<file path="src/rtl/irq_dispatcher.sv">
// Interrupt dispatcher: picks a pending isr bit, offers it to the CPU with a valid/ack
// handshake, clears it on ack and tracks it until EOI. `IRQ_DISPATCH_RR_EN selects round-robin.
module irq_dispatcher #(
  parameter int NUM_OF_IRQS = 8,
  parameter int IDX_W       = (NUM_OF_IRQS > 1) ? $clog2(NUM_OF_IRQS) : 1,
  parameter int ACK_TIMEOUT = 64
) (
  input  logic                   clk,
  input  logic                   rst_n,
  input  logic [NUM_OF_IRQS-1:0] isr,
  output logic [NUM_OF_IRQS-1:0] isr_clear,
  input  logic                   dispatch_en,
  output logic                   irq_valid,
  output logic [IDX_W-1:0]       irq_vec,
  input  logic                   cpu_ack,
  input  logic                   cpu_eoi,
  output logic                   in_service,
  output logic                   timeout_err,
  input  logic                   err_clear
);

  localparam logic [1:0] S_IDLE    = 2'd0;
  localparam logic [1:0] S_REQ     = 2'd1;
  localparam logic [1:0] S_SERVICE = 2'd2;

  localparam int CNT_W = (ACK_TIMEOUT > 1) ? $clog2(ACK_TIMEOUT) : 1;
  localparam logic [CNT_W-1:0] TO_LAST = CNT_W'((ACK_TIMEOUT > 0) ? ACK_TIMEOUT - 1 : 0);

  logic [1:0]             state_q, state_d;
  logic [IDX_W-1:0]       irq_vec_q, irq_vec_d;
  logic                   irq_valid_q, irq_valid_d;
  logic                   in_service_q, in_service_d;
  logic                   timeout_err_q, timeout_err_d;
  logic [NUM_OF_IRQS-1:0] isr_clear_q, isr_clear_d;
  logic [CNT_W-1:0]       cnt_q, cnt_d;
  logic [IDX_W-1:0]       sel;
  logic                   to_set;

`ifdef IRQ_DISPATCH_RR_EN
  logic [IDX_W-1:0] rr_ptr_q, rr_ptr_d;

  // Rotating search: first pending bit at or after rr_ptr, wrapping modulo NUM_OF_IRQS.
  always_comb begin : rr_sel
    logic [IDX_W:0] j;
    logic           found;
    sel   = '0;
    found = 1'b0;
    j     = '0;
    for (int i = 0; i < NUM_OF_IRQS; i++) begin
      j = {1'b0, rr_ptr_q} + (IDX_W+1)'(i);
      if (j >= (IDX_W+1)'(NUM_OF_IRQS)) j = j - (IDX_W+1)'(NUM_OF_IRQS);
      if (!found && isr[j[IDX_W-1:0]]) begin
        found = 1'b1;
        sel   = j[IDX_W-1:0];
      end
    end
  end

  always_comb begin
    rr_ptr_d = rr_ptr_q;
    if (state_q == S_REQ && cpu_ack)
      rr_ptr_d = (irq_vec_q == IDX_W'(NUM_OF_IRQS - 1)) ? '0 : irq_vec_q + 1'b1;
  end

  always_ff @(posedge clk or negedge rst_n) begin
    if (!rst_n) rr_ptr_q <= '0;
    else        rr_ptr_q <= rr_ptr_d;
  end
`else
  // Fixed priority: scanning downward leaves the lowest set index in sel.
  always_comb begin
    sel = '0;
    for (int i = NUM_OF_IRQS - 1; i >= 0; i--)
      if (isr[i]) sel = IDX_W'(i);
  end
`endif

  always_comb begin
    state_d       = state_q;
    irq_vec_d     = irq_vec_q;
    irq_valid_d   = irq_valid_q;
    in_service_d  = in_service_q;
    isr_clear_d   = '0;
    cnt_d         = cnt_q;
    to_set        = 1'b0;
    case (state_q)
      S_IDLE: begin
        if (dispatch_en && (|isr)) begin
          state_d     = S_REQ;
          irq_vec_d   = sel;
          irq_valid_d = 1'b1;
        end
      end
      S_REQ: begin
        cnt_d = cnt_q + 1'b1;
        // ack beats withdraw beats timeout when they coincide
        if (cpu_ack) begin
          state_d      = S_SERVICE;
          irq_valid_d  = 1'b0;
          in_service_d = 1'b1;
          isr_clear_d  = NUM_OF_IRQS'(1) << irq_vec_q;
          cnt_d        = '0;
        end else if (!isr[irq_vec_q]) begin
          state_d     = S_IDLE;
          irq_valid_d = 1'b0;
          cnt_d       = '0;
        end else if ((ACK_TIMEOUT != 0) && (cnt_q == TO_LAST)) begin
          state_d     = S_IDLE;
          irq_valid_d = 1'b0;
          cnt_d       = '0;
          to_set      = 1'b1;
        end
      end
      S_SERVICE: begin
        if (cpu_eoi) begin
          state_d      = S_IDLE;
          in_service_d = 1'b0;
        end
      end
      default: begin
        state_d      = S_IDLE;
        irq_valid_d  = 1'b0;
        in_service_d = 1'b0;
        cnt_d        = '0;
      end
    endcase
    if (to_set)         timeout_err_d = 1'b1;
    else if (err_clear) timeout_err_d = 1'b0;
    else                timeout_err_d = timeout_err_q;
  end

  always_ff @(posedge clk or negedge rst_n) begin
    if (!rst_n) begin
      state_q       <= S_IDLE;
      irq_vec_q     <= '0;
      irq_valid_q   <= 1'b0;
      in_service_q  <= 1'b0;
      timeout_err_q <= 1'b0;
      isr_clear_q   <= '0;
      cnt_q         <= '0;
    end else begin
      state_q       <= state_d;
      irq_vec_q     <= irq_vec_d;
      irq_valid_q   <= irq_valid_d;
      in_service_q  <= in_service_d;
      timeout_err_q <= timeout_err_d;
      isr_clear_q   <= isr_clear_d;
      cnt_q         <= cnt_d;
    end
  end

  assign isr_clear   = isr_clear_q;
  assign irq_valid   = irq_valid_q;
  assign irq_vec     = irq_vec_q;
  assign in_service  = in_service_q;
  assign timeout_err = timeout_err_q;

endmodule

</file>
<file path="config.mk">
export PLATFORM = asap7
export DESIGN_NAME = irq_dispatcher
export DESIGN_NICKNAME = d
export VERILOG_FILES = /design/src/rtl/irq_dispatcher.sv
export SDC_FILE = /design/constraint.sdc
export NUM_CORES = 1
export LEC_CHECK = 0
export BUFFER_PORTS_ARGS = -buffer_cell BUFx3_ASAP7_75t_R
export CORE_UTILIZATION = 45
export CORNER = TC
export DETAILED_ROUTE_END_ITERATION = 10
export PLACE_DENSITY_LB_ADDON = 0.1
export SLEW_MARGIN = 20
export SYNTH_ARGS = -nofsm -noshare
export SYNTH_HDL_FRONTEND = slang
export SYNTH_SLANG_ARGS = --single-unit
</file>
<file path="constraint.sdc">
# times in ps, capacitances in fF
create_clock -name clk -period 340 [get_ports clk]
set_input_delay 17 -clock clk [delete_from_list [all_inputs] [get_ports clk]]
set_output_delay 17 -clock clk [all_outputs]
set_load 0.5 [all_outputs]
</file>
==> results of run 1 <==
## worst max-delay path: stages (launching register included)
cell and delay, ps:
DFFASRHQNx1 103, OR2x2 37, AO211x2 23, AND4x2 44, AND5x1 43, OA22x2 23
## power by group
part,total (mW),leakage (nW),switching (mW),internal [mW]
clock,0.0346,0.281,0.0241,0.0104
sequential,0.100,3.30,0.0248,0.0756
combinational,0.120,12.9,0.0560,0.0638
## layout make-up
class                           instances  area [µm²]
Sequential cell                        22        8.34
Multi-Input combinational cell         74        7.61
Inverter                               29        1.36
Tap cell                               46        1.34
Fill cell                             235        15.7
Clock inverter                          1      0.0729
Clock buffer                            3       0.219
Tie cell                               22       0.962
Timing Repair Buffer                   39        3.25
## layer usage
metal | track usage [%] | vias up | routed length (µm)
M4 | 2.07 | 17 | 29
M2 | 13.9 | 723 | 121
M3 | 12.4 | 65 | 164
M5 | 2.11 | 0 | 13
M1 | - | 539 | -
M6 | 0 | 0 | 0
M7 | 0 | - | 0
## kinds of logic after synthesis
family	count (synthesis)
simple gates	47
buf+inv	33
compound gates	27
flops	22
other cells	1
## cell usage after synthesis
library cell | count | area share, %
OA22x2 | 2 | 1.6
AND5x1 | 1 | 0.65
TIEHIx1 | 1 | 0.24
OAI21x1 | 3 | 2.0
AND3x2 | 2 | 1.1
INVx3 | 1 | 0.41
AND4x1 | 2 | 1.1
NAND2x1 | 2 | 0.98
BUFx2 | 1 | 0.41
OA21x2 | 2 | 1.1
OA211x2 | 3 | 2.0
NOR2x1 | 6 | 2.9
AO22x1 | 1 | 0.73
AND2x4 | 1 | 0.81
AO211x2 | 2 | 2.6
BUFx3 | 1 | 0.49
AND3x1 | 13 | 6.3
AO32x1 | 3 | 2.0
AND4x2 | 3 | 2.0
AND2x2 | 4 | 2.0
INVx5 | 1 | 0.57
DFFASRHQNx1 | 22 | 47
AOI22x1 | 1 | 0.81
OR2x2 | 4 | 2.0
OR4x1 | 7 | 4.0
INVx1 | 27 | 6.6
AO21x1 | 10 | 4.9
OR3x1 | 2 | 0.98
BUFx6f | 1 | 0.81
BUFx12f | 1 | 1.5
## stage by stage
stage                     std cells  hold slack (ps)  utilization, %
after floorplan                 151            -4.16               -
after global placement          221             25.1            56.7
after detailed placement        221             25.2            56.7
after CTS                       236           0.0312            59.5
after global routing            236            0.322            59.5
final                           236            0.745            59.5
## state kept, by name, indices dropped and copies added (netlist names)
register / flops
cnt_q: 6
in_service: 1
irq_valid: 1
irq_vec: 3
isr_clear: 8
state_q: 2
timeout_err: 1
## final timing paths
kind,start,endpoint,slack [ps]
max,irq_vec[2],cnt_q[4],51
min,cpu_eoi,state_q[1],0.7
max reg2reg,irq_vec[2],cnt_q[4],51
min reg2reg,in_service,in_service,68
max in group asynchronous,rst_n,cnt_q[1],310
min in group asynchronous,rst_n,isr_clear[5],3
## repair_timing
item | CTS | global route
hold buffers | 11 | 0
setup endpoints to repair | 0 | 0
endpoints found under the hold margin | 26 | 0
==> flow_summary.yaml, run 1 <==
run_status:
  status: "complete, no violations"
cells_and_area:
  antenna_cells: 0
  final_common_cell: "BUFx3"
  design_area_um2: 23.2
  drive_gt1_share_pct: 35.8
  final_cell_mix: "BUFx3, INVx1, DFFASRHQNx1, TIEHIx1, BUFx2"
  syn2layout_area_growth_pct: 29.2
  finalNetCount: 205
yosys:
  synth_fa_ha_area_share_pct: 0
  seq_area_frac_synth_pct: 46.5
  synth_comb_area_leader: "simple AND/OR/NAND/NOR gates"
  synthXorXnorAreaFrac_pct: 0
  synthCells: 130
  synth-compound-area-share_pct: 17.7
  synth_area_um2: 17.9
  ys_warn_count: 1
  synth_seq_cells: 22
  yosysUniqueCellTypes: 30
  avgSynthCellArea_um2: 0.138
  synthSimpleGateAreaFrac_pct: 24.8
place:
  dpl_cell_area_um2: 22.1
  routabilityCongestion: 0.470
  io_buffers: 27
  dp_slack_ps: 59.1
  hpwlAfterDp_um: 252
clock_tree:
  cts.sinks: 22
  cts_resized: 0
  cts_buffers: 3
  postCtsSetupRepairBufs: 0
  cts_buffer_depth: 2
  clock_latency_ps: 49
  cts_tree: "done"
  clkSlewWorstSetupHoldPaths_ps: 39
  root_buffer: "BUFx2"
  cts_max_level: 1
global_route:
  grt_use_total_pct: 6.22
  grt_overflow: 0
  grt_pass1_wl_um: 552
  grt_max_degree: 23
  grt_pass1_vias: 1321
floorplanning:
  coreArea_um2: 38.9
  die_area_um2: 69.1
  start_util_pct: 46.1
  die_w_um: 8.31
  ios: 28
  std_cell_rows: 23
  dieHeight_um: 8.31
detailed_routing:
  detail-route-antenna-nets: 0
  wire_per_inst_um: 1.39
  vias: 1344
  drtIter0Drc: 25
  routed_wl_um: 329
  drt_pass1_iterations: 2
  via_per_inst: 5.69
  drcViolationCount: 0
setup_path:
  worst_ep_required_time_ps: 373
  cp_max_fo: 11
  worst_ep_arrival_time_ps: 322
  crit_path_end_kind: "flop"
  rr_worst_depth: 5
  path_class: "reg2reg"
  cp-start-kind: "flop"
timing:
  period_share_pct: 84.9
  max_freq_mhz: 3460
  fin_crit_ps: 289
  fin_setup_tns_ps: 0
  worstMarginPinSlew_ps: 97.6
  setup_viol: 0
  slew_viol_final: 0
  relSlewSlack_pct: 69.5
  clock_skew_ps: 4.57
  setup_slack_ps: 51.2
  rsz0062_at_grt: "no"
  hold_viol_final: 0
pwr:
  power.total_mw: 0.255
  leakagePower_nw: 16.5
  powerDensity_nw_per_um2: 11000
  ir_worst_vdd_v: 0.00335
worst_hold_path:
  holdCritPathClass: "in2reg"
  holdPathStages: 4
run:
  max-cap-violations: 0
Note: power is estimated with default switching activity, not from simulation.
==> run 2, diff against run 1 <==
==> constraint.sdc (replaced) <==
# times in ps, capacitances in fF
create_clock -name clk -period 260 [get_ports clk]
set_input_delay 13 -clock clk [delete_from_list [all_inputs] [get_ports clk]]
set_output_delay 13 -clock clk [all_outputs]
set_load 0.5 [all_outputs]
==> flow_summary.yaml, run 2 (synthesis gave the netlist of run 1 again) <==
run_status:
  status: "finished with violations"
  violations: "hold timing"
timing:
  hold_viol_final: 5
  setup_viol: 0
  rsz0062_at_grt: "no"
  fin_crit_ps: 256
  max_freq_mhz: 3910
  period_share_pct: 98.4
  fin_setup_tns_ps: 0
  holdWs_ps: -0.833
  clock_skew_ps: 4.44
  slew_viol_final: 0
  setup_slack_ps: 4.16
  relSlewSlack_pct: 69.8
  worstMarginPinSlew_ps: 96.7
clock_tree:
  cts_max_level: 1
  cts_buffer_depth: 2
  clock_latency_ps: 48
  cts_buffers: 3
  cts_tree: "done"
  root_buffer: "BUFx2"
  clkSlewWorstSetupHoldPaths_ps: 38
  cts.sinks: 22
detailed_routing:
  detail-route-antenna-nets: 0
  via_per_inst: 5.68
  drtIter0Drc: 29
  drcViolationCount: 0
  wire_per_inst_um: 1.35
  routed_wl_um: 333
  vias: 1404
  drt_pass1_iterations: 2
cells_and_area:
  seq_area_um2: 8.34
  largest_reg_flops: 8
  utilization_pct: 62.4
  antenna_cells: 0
  fillers: 237
  finalNetCount: 216
  syn2layout_area_growth_pct: 35.5
  drive_gt1_share_pct: 39.3
  final_common_cell: "BUFx3"
  final_cell_mix: "BUFx3, INVx1, DFFASRHQNx1, TIEHIx1, BUFx2"
  multi_input_area_um2: 7.61
  stdcell_count: 247
setup_path:
  worst_ep_arrival_time_ps: 287
  rr_worst_depth: 6
  reg2reg_to: "cnt_q[2]"
  worst_ep_required_time_ps: 291
  path_class: "reg2reg"
  cp-start-kind: "flop"
  crit_path_end_kind: "flop"
  cp_max_fo: 3
  regToRegStartpoint: "irq_vec[1]"
  rrSetupSlack_ps: 4
global_route:
  grt_pass1_wl_um: 547
  grt_max_degree: 23
  grt_use_total_pct: 6.17
  grt_overflow: 0
  grt_pass1_vias: 1323
floorplanning:
  start_util_pct: 46.1
  coreArea_um2: 38.9
  dieHeight_um: 8.31
  die_w_um: 8.31
  die_area_um2: 69.1
  std_cell_rows: 23
  ios: 28
place:
  place_inst: 229
  dp_slack_ps: -6.25
  io_buffers: 27
  routabilityCongestion: 0.469
  hpwlAfterDp_um: 260
pwr:
  ir_worst_vdd_v: 0.00457
  powerDensity_nw_per_um2: 15300
  leakagePower_nw: 18.2
run:
  max-cap-violations: 0
worst_hold_path:
  holdCritPathClass: "in2async"
run 2: cell types whose count changed in the layout (fill, tap and decap cells not counted):
cell    delta
BUFx2      +1
BUFx6f     +1
BUFx8      +1
INVx3      -2
BUFx3      +9
INVx4      +1
run 2: cell type report:
| class | count | area share [%] |
|---|---|---|
| Timing Repair Buffer | 50 | 17.5 |
| Multi-Input combinational cell | 74 | 31.4 |
| Inverter | 29 | 5.65 |
| Tap cell | 46 | 5.53 |
| Sequential cell | 22 | 34.4 |
| Clock buffer | 4 | 1.62 |
| Tie cell | 22 | 3.96 |
run 2: where the power goes:
group | switching, mW | leakage, nW | internal [mW]
Combinational | 0.0986 | 14.4 | 0.107
Sequential | 0.0124 | 3.30 | 0.0989
Clock | 0.0302 | 0.443 | 0.0248
Total | 0.141 | 18.2 | 0.230
run 2: worst max-delay path by stage:
stage          startpoint        to  slack, ps  cells past startpoint
2_1_floorplan  irq_vec[0]  cnt_q[4]          8                      6
3_3_place_gp   irq_vec[0]  cnt_q[4]         -2                      5
3_5_place_dp   irq_vec[0]  cnt_q[4]         -6                      5
4_1_cts        irq_vec[1]  cnt_q[4]        0.8                      6
5_1_grt        irq_vec[1]  cnt_q[2]          1                      6
6_report       irq_vec[1]  cnt_q[2]          4                      6
run 2: through the flow:
stage	hold WS [ps]	power, mW	instance area, µm²
global route	0.682	0.386	24.3
finish	-0.833	0.371	24.3
floorplan	-8.16	0.258	18.8
CTS	0.641	0.371	24.2
global placement	21.1	0.302	22.8
detailed placement	21.4	0.305	22.8
run 2: layer usage:
layer / wire length [µm] / track usage (%)
M7: 0 / 0
M6: 0 / 0
M5: 13 / 2.11
M4: 32 / 2.44
M3: 163 / 12.9
M2: 124 / 12.7
run 2: worst max-delay path, cell delays in order (launching register included):
cell,delay [ps]
DFFASRHQNx1,74
BUFx3,31
NAND2x1,15
AO211x2,26
OA211x2,27
AND4x1,37
AO32x1,29
run 2: repair_timing:
| item | in CTS | in global routing |
|---|---|---|
| pin swaps | 0 | 5 |
| setup buffers | 1 | 1 |
| gates resized for setup | 0 | 1 |
| hold buffers | 12 | 0 |
| hold endpoints to repair | 27 | 0 |
| endpoints found under the setup margin | 3 | 2 |
==> run 3, diff against run 2 <==
--- a/config.mk
+++ b/config.mk
@@ -10,6 +10,7 @@
 export CORNER = TC
 export DETAILED_ROUTE_END_ITERATION = 10
 export PLACE_DENSITY_LB_ADDON = 0.1
+export SETUP_SLACK_MARGIN = 30.0
 export SLEW_MARGIN = 20
 export SYNTH_ARGS = -nofsm -noshare
 export SYNTH_HDL_FRONTEND = slang
==> flow_summary.yaml, run 3 (synthesis gave the netlist of run 1 again) <==
detailed_routing:
  vias: 1356
  routed-wl-m3_um: 165
  drt_pass1_iterations: 2
  drcViolationCount: 0
  drtIter0Drc: 15
  wire_per_inst_um: 1.33
  detail-route-antenna-nets: 0
  highest_layer: "M5"
  routed_wl_um: 329
  via_per_inst: 5.49
  wl_m4_um: 28
  wl_m2_um: 124
clock_tree:
  cts_max_level: 1
  clkSlewWorstSetupHoldPaths_ps: 36
  cts_buffers: 3
  cts.sinks: 22
  clock_latency_ps: 47
  root_buffer: "BUFx2"
  cts_buffer_depth: 2
  cts_tree: "done"
timing:
  fin_crit_ps: 254
  setup_viol: 0
  slew_viol_final: 0
  relSlewSlack_pct: 70.9
  clock_skew_ps: 3.95
  rsz0062_at_grt: "yes"
  worstMarginPinSlew_ps: 93.2
  fin_setup_tns_ps: 0
  max_freq_mhz: 3940
  period_share_pct: 97.7
  hold_viol_final: 0
setup_path:
  path_class: "reg2reg"
  cp-start-kind: "flop"
  cp-startpoint: "irq_vec[0]"
  worst_ep_required_time_ps: 292
  cp_max_fo: 10
  regToRegStartpoint: "irq_vec[0]"
  crit_path_end_kind: "flop"
  rrSetupSlack_ps: 6
  worst_ep_arrival_time_ps: 286
global_route:
  grt_max_degree: 23
  grt_pass1_wl_um: 574
  grt_overflow: 0
  grt_use_total_pct: 6.53
  grt_pass1_vias: 1365
floorplanning:
  std_cell_rows: 23
  die_area_um2: 69.1
  die_w_um: 8.31
  dieHeight_um: 8.31
  coreArea_um2: 38.9
  start_util_pct: 46.1
  ios: 28
run:
  max-cap-violations: 0
place:
  hpwlAfterDp_um: 248
  dpl_cell_area_um2: 22.8
  io_buffers: 27
  place_inst: 227
  routabilityCongestion: 0.500
cells_and_area:
  final_cell_mix: "BUFx3, INVx1, DFFASRHQNx1, TIEHIx1, BUFx2"
  finalNetCount: 217
  syn2layout_area_growth_pct: 36.2
  largest_reg_flops: 8
  stdcell_count: 247
  utilization_pct: 62.7
  antenna_cells: 0
  final_common_cell: "BUFx3"
  drive_gt1_share_pct: 39.8
  design_area_um2: 24.4
pwr:
  powerDensity_nw_per_um2: 15100
  power.total_mw: 0.368
  leakagePower_nw: 18.5
  ir_worst_vdd_v: 0.00487
worst_hold_path:
  holdCritPathClass: "in2async"
run_status:
  status: "complete, no violations"
-- run 3: worst paths after layout --
path                                      to  cells after the start
worst max register to register      cnt_q[4]                      6
max in group asynchronous           cnt_q[3]                      3
worst max-delay path                cnt_q[4]                      6
worst min-delay path            isr_clear[3]                      3
min in group clk                  irq_vec[0]                      4
worst min register to register   timeout_err                      2
-- run 3: final cells by class --
class / instances / area (µm²)
tap: 46 / 1.34
clock buffer: 3 / 0.219
inverter: 29 / 1.40
sequential: 22 / 8.34
fill: 228 / 14.5
tie: 22 / 0.962
multi-input combinational: 74 / 7.63
timing repair buffer: 51 / 4.52
-- run 3: where the power goes --
part	switching [mW]	total [mW]	internal [mW]	leakage (nW)
sequential	0.0135	0.112	0.0989	3.30
clock	0.0290	0.0411	0.0121	0.205
combinational	0.100	0.215	0.115	15.0
total	0.143	0.368	0.226	18.5
-- run 3: worst max-delay path, cell delays in order, from the launching register on --
cell,delay [ps]
DFFASRHQNx1,64
BUFx6f,26
AND2x4,21
AO211x2,21
AND4x2,41
AND5x1,40
OA22x2,24
-- run 3: what timing repair did --
action,CTS,global route
pin swaps,2,1
hold buffers,12,0
hold endpoints to repair,27,0
setup buffers,2,3
resized for setup,1,1
setup endpoints to repair,10,10
-- run 3: metal layers --
metal / up-vias / global-route usage (%)
M7: - / 0
M6: 0 / 0
M5: 0 / 2.18
M4: 16 / 2.26
M3: 66 / 13.7
M2: 712 / 13.8
M1: 562 / -
-- run 3: stage by stage --
| step | hold slack (ps) | worst slack [ps] |
|---|---|---|
| after floorplan | -8.16 | 17.0 |
| after global placement | 21.5 | 14.3 |
| after detailed placement | 21.8 | 11.8 |
| after CTS | 4.14 | 8.78 |
| after global routing | 3.06 | 1.28 |
| final | 3.32 | 5.96 |
